<file path="config.mk">
export PLATFORM = ihp-sg13g2
export DESIGN_NAME = cmac_tx_capture
export DESIGN_NICKNAME = d
export VERILOG_FILES = /design/src/rtl/cmac_tx_capture.sv
export SDC_FILE = /design/constraint.sdc
export NUM_CORES = 1
export LEC_CHECK = 0
export BUFFER_PORTS_ARGS = -buffer_cell sg13g2_buf_4
export CORE_UTILIZATION = 35
export CTS_CLUSTER_DIAMETER = 50
export CTS_CLUSTER_SIZE = 6
export DETAILED_ROUTE_END_ITERATION = 16
export GPL_TIMING_DRIVEN = 1
export PLACE_DENSITY_LB_ADDON = 0.1
export SLEW_MARGIN = 30
export SYNTH_ARGS = -nofsm -noshare
export SYNTH_HDL_FRONTEND = slang
export SYNTH_SLANG_ARGS = --single-unit
export TNS_END_PERCENT = 30
</file>
<file path="constraint.sdc">
create_clock -name axis_aclk -period 4.74 [get_ports axis_aclk]
set_clock_uncertainty 0.15 [all_clocks]
set_input_delay 0.237 -clock axis_aclk [delete_from_list [all_inputs] [get_ports axis_aclk]]
set_output_delay 0.237 -clock axis_aclk [all_outputs]
set_load 0.03 [all_outputs]
</file>
<file path="src/rtl/cmac_tx_capture.sv">
// -----------------------------------------------------------------------------
// cmac_tx_capture
//   Observes a 512-bit AXI-Stream transmit path and produces one 64-bit status
//   record per frame. Each record carries the frame length, error flags, a
//   sequence number and a 32-bit XOR checksum. Records are queued in a small
//   status FIFO. Running statistics counters are kept alongside.
//
// Parameters
//   MIN_PKT_LEN  frames shorter than this (bytes) are flagged runt
//   MAX_PKT_LEN  frames longer than this (bytes) are flagged oversize
//   STAT_DEPTH   status FIFO entries (power of two, >= 2)
//
// Ports
//   axis_aclk, axis_aresetn       clock, synchronous active-low reset
//   s_axis_tx_*                   frame beat input (valid/data/keep/last/
//                                 tuser_err) and tready back-pressure
//   m_axis_stat_*                 status record output stream
//                                 record: [15:0] len, [16] runt, [17] oversize,
//                                 [18] keep_err, [19] user_err, [31:20] seq,
//                                 [63:32] checksum
//   clear_stats                   zeroes the statistics counters
//   stat_pkt_count/byte/err       statistics counters
// -----------------------------------------------------------------------------
module cmac_tx_capture #(
  parameter int unsigned MIN_PKT_LEN = 64,
  parameter int unsigned MAX_PKT_LEN = 1518,
  parameter int unsigned STAT_DEPTH  = 4
) (
  input  logic         axis_aclk,
  input  logic         axis_aresetn,
  input  logic         s_axis_tx_tvalid,
  input  logic [511:0] s_axis_tx_tdata,
  input  logic [63:0]  s_axis_tx_tkeep,
  input  logic         s_axis_tx_tlast,
  input  logic         s_axis_tx_tuser_err,
  output logic         s_axis_tx_tready,
  output logic         m_axis_stat_tvalid,
  output logic [63:0]  m_axis_stat_tdata,
  input  logic         m_axis_stat_tready,
  input  logic         clear_stats,
  output logic [31:0]  stat_pkt_count,
  output logic [47:0]  stat_byte_count,
  output logic [31:0]  stat_err_count
);

  localparam int unsigned PW      = $clog2(STAT_DEPTH);
  localparam logic [15:0] MIN_LEN = 16'(MIN_PKT_LEN);
  localparam logic [15:0] MAX_LEN = 16'(MAX_PKT_LEN);

  typedef enum logic [0:0] {
    IDLE   = 1'b0,
    IN_PKT = 1'b1
  } state_t;

  state_t state, state_nxt;

  // ---------------------------------------------------------------------------
  // Handshake
  // ---------------------------------------------------------------------------
  logic [PW:0] wr_ptr, rd_ptr;
  logic        fifo_full, fifo_empty;
  logic        accept, push, pop;

  assign fifo_empty = (wr_ptr == rd_ptr);
  assign fifo_full  = (wr_ptr[PW] != rd_ptr[PW]) &&
                      (wr_ptr[PW-1:0] == rd_ptr[PW-1:0]);

  assign s_axis_tx_tready = axis_aresetn && !fifo_full;
  assign accept           = s_axis_tx_tvalid && s_axis_tx_tready;
  assign push             = accept && s_axis_tx_tlast;

  // ---------------------------------------------------------------------------
  // Per-beat contributions
  // ---------------------------------------------------------------------------
  logic [6:0]   beat_bytes;
  logic [511:0] beat_masked;
  logic [31:0]  beat_csum;
  logic [63:0]  keep_plus1;
  logic         beat_keep_bad;

  always_comb begin
    beat_bytes  = '0;
    beat_masked = '0;
    beat_csum   = '0;
    for (int unsigned i = 0; i < 64; i++) begin
      beat_bytes = beat_bytes + 7'(s_axis_tx_tkeep[i]);
      beat_masked[i*8 +: 8] = s_axis_tx_tkeep[i] ? s_axis_tx_tdata[i*8 +: 8] : 8'h00;
    end
    for (int unsigned w = 0; w < 16; w++) begin
      beat_csum = beat_csum ^ beat_masked[w*32 +: 32];
    end
  end

  // A last-beat keep is legal only when it is a non-empty run of ones from
  // bit 0: adding one to such a mask clears every set bit.
  assign keep_plus1 = s_axis_tx_tkeep + 64'd1;

  always_comb begin
    if (s_axis_tx_tlast) begin
      beat_keep_bad = (s_axis_tx_tkeep == '0) ||
                      ((s_axis_tx_tkeep & keep_plus1) != '0);
    end else begin
      beat_keep_bad = (s_axis_tx_tkeep != '1);
    end
  end

  // ---------------------------------------------------------------------------
  // Frame accumulation
  // ---------------------------------------------------------------------------
  logic [15:0] acc_len;
  logic        acc_keep_err;
  logic [31:0] acc_csum;

  logic [15:0] base_len;
  logic        base_keep_err;
  logic [31:0] base_csum;
  logic [16:0] len_sum;
  logic [15:0] frame_len;
  logic        frame_keep_err;
  logic [31:0] frame_csum;
  logic        frame_runt, frame_over;
  logic [3:0]  frame_flags;
  logic [11:0] seq_num;
  logic [63:0] record;

  // In IDLE the accumulators are ignored, so the first beat of a frame always
  // starts from zero regardless of what a previous frame left behind.
  always_comb begin
    base_len      = '0;
    base_keep_err = 1'b0;
    base_csum     = '0;
    if (state == IN_PKT) begin
      base_len      = acc_len;
      base_keep_err = acc_keep_err;
      base_csum     = acc_csum;
    end
  end

  assign len_sum        = {1'b0, base_len} + {10'd0, beat_bytes};
  assign frame_len      = len_sum[16] ? 16'hFFFF : len_sum[15:0];
  assign frame_keep_err = base_keep_err | beat_keep_bad;
  assign frame_csum     = base_csum ^ beat_csum;
  assign frame_runt     = (frame_len < MIN_LEN);
  assign frame_over     = (frame_len > MAX_LEN);
  assign frame_flags    = {s_axis_tx_tuser_err, frame_keep_err, frame_over, frame_runt};
  assign record         = {frame_csum, seq_num, frame_flags, frame_len};

  always_ff @(posedge axis_aclk) begin
    if (!axis_aresetn) begin
      acc_len      <= '0;
      acc_keep_err <= 1'b0;
      acc_csum     <= '0;
    end else if (accept && !s_axis_tx_tlast) begin
      acc_len      <= frame_len;
      acc_keep_err <= frame_keep_err;
      acc_csum     <= frame_csum;
    end
  end

  // ---------------------------------------------------------------------------
  // Frame FSM
  // ---------------------------------------------------------------------------
  always_ff @(posedge axis_aclk) begin
    if (!axis_aresetn) begin
      state <= IDLE;
    end else begin
      state <= state_nxt;
    end
  end

  always_comb begin
    state_nxt = state;
    if (accept) begin
      state_nxt = s_axis_tx_tlast ? IDLE : IN_PKT;
    end
  end

  // ---------------------------------------------------------------------------
  // Sequence number (not affected by clear_stats)
  // ---------------------------------------------------------------------------
  always_ff @(posedge axis_aclk) begin
    if (!axis_aresetn) begin
      seq_num <= '0;
    end else if (push) begin
      seq_num <= seq_num + 12'd1;
    end
  end

  // ---------------------------------------------------------------------------
  // Status FIFO
  // ---------------------------------------------------------------------------
  logic [63:0] fifo_mem [STAT_DEPTH];

  assign m_axis_stat_tvalid = axis_aresetn && !fifo_empty;
  assign m_axis_stat_tdata  = m_axis_stat_tvalid ? fifo_mem[rd_ptr[PW-1:0]] : '0;
  assign pop                = m_axis_stat_tvalid && m_axis_stat_tready;

  always_ff @(posedge axis_aclk) begin
    if (push) begin
      fifo_mem[wr_ptr[PW-1:0]] <= record;
    end
  end

  always_ff @(posedge axis_aclk) begin
    if (!axis_aresetn) begin
      wr_ptr <= '0;
      rd_ptr <= '0;
    end else begin
      if (push) begin
        wr_ptr <= wr_ptr + 1'b1;
      end
      if (pop) begin
        rd_ptr <= rd_ptr + 1'b1;
      end
    end
  end

  // ---------------------------------------------------------------------------
  // Statistics counters; clear wins over a coincident push
  // ---------------------------------------------------------------------------
  always_ff @(posedge axis_aclk) begin
    if (!axis_aresetn || clear_stats) begin
      stat_pkt_count  <= '0;
      stat_byte_count <= '0;
      stat_err_count  <= '0;
    end else if (push) begin
      stat_pkt_count  <= stat_pkt_count + 32'd1;
      stat_byte_count <= stat_byte_count + {32'd0, frame_len};
      stat_err_count  <= stat_err_count + {31'd0, |frame_flags};
    end
  end

endmodule
</file>
==> run_results.csv <==
group,metric,value,unit
layout,num_antenna_cells,0,
grt,antenna_violations_before_repair,0,
routing,topRoutingLayerUsed,"Metal5",
clock_network,htree_levels,4,
status,run_status,"finished with violations",
routing,antenna_violating_nets_post_route,0,
routing,detailedRoute.firstPassIterationCount,4,
place,dpl.hpwl,163000,microns
worst_setup_path,worst-setup-path-type,"in -> reg",
logic_synthesis,synthCells,4138,
grt,globalRoute.totalOverflow,0,
clock_network,clk_root_buffer_cell,"buf_16",
layout,synthToLayoutAreaGrowth,35.3,%
layout,design_area,0.0817,sq mm
worst_setup_path,crit_path_max_incr_delay,0.28,ns
floorplanning,initial_core_util,0.353,
routing,via_count,31885,
place,dp_worst_setup_slack,-0.318,ns
routing,vias_per_inst,5.55,
grt,grt_pass1_vias,33241,
status,violations,"max-fanout violations, negative setup slack",
power_and_ir_drop,power.switching,7.75,mW
run,drv_cap,0,
floorplanning,tapcell.inserted,0,
worst_setup_path,critical_path.slowest_cell,"nor4_1",
clock_network,cts_sinks,438,
routing,metal2_wirelength,93600,microns
place,placedCellCount,5539,
place,gp_congestion,0.615,
worst_setup_path,path_common_cell,"buf_1",
sta,post-route-period-util,1.01,
routing,metal4_wirelength,4760,microns
clock_network,cts_buffers,105,
power_and_ir_drop,pwr-share-seq,0.270,
place,buffer_ports.inserted,760,
clock_network,clock_tree_from_tritoncts,"built",
clock_network,cts_buffer_depth,3,
power_and_ir_drop,switching_power_as_a_share_of_total_power,0.360,
sta,max_fanout_violation_count,1,
sta,period_needed,4.77,ns
min_path,worst_hold_path_type,"reg -> reg",
sta,timing_worst_slew_pin_value,0.638,ns
sta,setup_total_negative_slack,-0.173,ns
power_and_ir_drop,p_comb_frac,0.495,
clock_network,clk_latency,0.36,ns
layout,post_layout_nonfiller_instances,5742,
floorplanning,number_of_core_rows,109,
floorplanning,die_height,450,microns
worst_setup_path,critPathCaptureType,"flip-flop",
worst_setup_path,critical_path.startpoint_type,"primary input",
power_and_ir_drop,leakagePower,6090,nW
routing,drt-wirelength-per-cell,33.3,microns
sta,max_slew_margin,0.746,
sta,holdWs,0.129,ns
worst_setup_path,worst-endpoint-arrival,4.86,ns
place,placed_standard_cell_area,0.0755,sq mm
logic_synthesis,sequential_cell_area_fraction_in_the_yosys_report,0.355,
floorplanning,dieArea,0.203,sq mm
logic_synthesis,synth-seq-cells,438,
clock_network,clk_pin_slew_worst_paths,0.02,ns
floorplanning,design.core.area,0.171,sq mm
layout,nets,6278,
power_and_ir_drop,power_per_cell_area,264,mW/mm^2
logic_synthesis,yosys_warnings,1,
power_and_ir_drop,vdd.ir_drop.worst,0.0248,V
worst_setup_path,worst-path-max-fanout,4,
sta,final-setup-viol-count,11,
power_and_ir_drop,intPower,13.8,mW
layout,drive_above_1_share,0.180,
routing,metal3WireLength,92000,microns
logic_synthesis,syn-mean-instance-area,14.6,sq um
routing,drt_first_iter_violations,1508,
logic_synthesis,mappedNetlistArea,0.0604,sq mm
sta,timing.final.max_slew_violations,0,
sta,fmaxAchievable,210,MHz
grt,grt_pass1_wl,270000,microns
power_and_ir_drop,finalPower,21.5,mW
sta,postLayoutSetupSlackWorst,-0.0296,ns
routing,drc_errors,0,
grt,pin_count_of_the_biggest_net_entering_global_routing,17,
routing,routed_wirelength,191000,microns
power_and_ir_drop,power_frac_clock,0.235,
grt,grt_use_total,0.120,
layout,postLayoutCoreUtil,0.478,
worst_setup_path,timing.critical_path.required,4.83,ns
floorplanning,io_pins,761,
sta,final-hold-violation-count,0,
floorplanning,dieWidth,450,microns
logic_synthesis,synth_cell_types,39,
sta,rsz0062_at_grt,"yes",
power groups by stage:
stage                     clock [mW]  sequential [mW]  combinational [mW]
after floorplan                    0             5.79                6.99
after global placement             0             5.84                9.81
after detailed placement           0             5.84                9.84
after CTS                       5.11             5.81                9.91
after global routing            5.29             5.83                11.5
final                           5.06             5.81                10.7
repair_timing:
| action | 4_1_cts | 5_1_grt |
|---|---|---|
| hold endpoints to repair | 11 | 1 |
| setup endpoints to repair | 39 | 70 |
| pin swaps | 0 | 77 |
| gates resized for setup | 3 | 46 |
| cloned | 0 | 0 |
| setup buffers | 0 | 43 |
| hold buffers | 5 | 1 |
final cells by class:
class                   instances  area, sq um
inverters                      60          327
clock inverters                34          238
fillers                     10327        89200
tie cells                     438         3180
multi-input cells            3202        34700
clock buffers                 120         5290
repair buffers               1450        16500
flip-flops and latches        438        21500
critical path, delay by kind of cell:
family / cells / cell delay, ns
buf+inv: 8 / 0.84
simple gates: 13 / 1.76
mux: 2 / 0.29
xor+xnor: 3 / 0.42
compound gates: 8 / 1.31
kinds of logic (layout without fill, tap and decap cells):
family,after synthesis,in the layout,synth area share
and+or+nand+nor,1734,1734,0.233
xor gates and xnor gates,753,753,0.181
AOI/OAI and AO/OA,567,567,0.0925
buffers and inverters,497,1664,0.0721
DFF,438,438,0.355
muxes,148,148,0.0656
other,1,438,0.000120
synth_stat cells:
library cell / instances / share of area
nand2_1: 899 / 0.11
xnor2_1: 605 / 0.15
dfrbpq_1: 438 / 0.36
buf_1: 333 / 0.040
o21ai_1: 322 / 0.048
nor2_1: 316 / 0.038
xor2_1: 148 / 0.036
a21oi_1: 139 / 0.021
mux2_1: 84 / 0.025
nand3_1: 83 / 0.012
and2_1: 76 / 0.011
nor2b_1: 74 / 0.011
mux4_1: 64 / 0.040
nand4_1: 63 / 0.011
inv_1: 60 / 0.0054
buf_2: 42 / 0.0063
a221oi_1: 40 / 0.0096
nand2b_1: 39 / 0.0059
buf_8: 33 / 0.013
or2_1: 32 / 0.0048
a21o_1: 31 / 0.0065
nor3_1: 29 / 0.0044
nor4_1: 29 / 0.0052
buf_4: 28 / 0.0067
or3_1: 23 / 0.0048
a22oi_1: 22 / 0.0040
and3_1: 21 / 0.0044
and4_1: 18 / 0.0043
nand3b_1: 10 / 0.0021
or4_1: 10 / 0.0024
a21oi_2: 9 / 0.0022
nand2_2: 5 / 0.00090
a21o_2: 4 / 0.00096
and3_2: 3 / 0.00063
nor3_2: 2 / 0.00054
buf_16: 1 / 0.00075
nor2_2: 1 / 0.00018
nor4_2: 1 / 0.00036
tiehi: 1 / 0.00012
cell usage in the layout (no fill, tap or decap), drive strengths merged, types with 64 or more instances in the layout:
cell	netlist	layout
nor2b	74	74
nand2	904	904
xor2	148	148
o21ai	322	322
nor2	317	317
buf	437	1564
dfrbpq	438	438
tiehi	1	438
mux2	84	84
inv	60	94
a21oi	148	148
xnor2	605	605
mux4	64	64
nand3	83	83
and2	76	76
state kept, by name, indices dropped and copies added (netlist names), named ones only:
| register | flops |
|---|---|
| stat_err_count | 32 |
| acc_csum | 32 |
| fifo_mem | 256 |
| seq_num | 12 |
| wr_ptr | 3 |
| acc_len | 16 |
| acc_keep_err | 1 |
| stat_byte_count | 48 |
| state | 1 |
| stat_pkt_count | 32 |
| rd_ptr | 3 |
final timing paths:
| path | start | endpoint | slack (ns) | depth (start not counted) |
|---|---|---|---|---|
| min | fifo_mem[3][35] | fifo_mem[3][35] | 0.13 | 2 |
| max | s_axis_tx_tkeep[29] | stat_byte_count[13] | -0.03 | 34 |
| max reg2reg | state | stat_byte_count[13] | 0.05 | 32 |
| min reg2reg | fifo_mem[3][35] | fifo_mem[3][35] | 0.13 | 2 |
routing by layer:
| layer | global-route usage | vias to the layer above |
|---|---|---|
| Metal1 | - | 16622 |
| Metal2 | 0.269 | 14665 |
| Metal3 | 0.212 | 567 |
| Metal4 | 0.000429 | 31 |
| Metal5 | 0.00149 | - |
(Power assumes the default switching activity.)
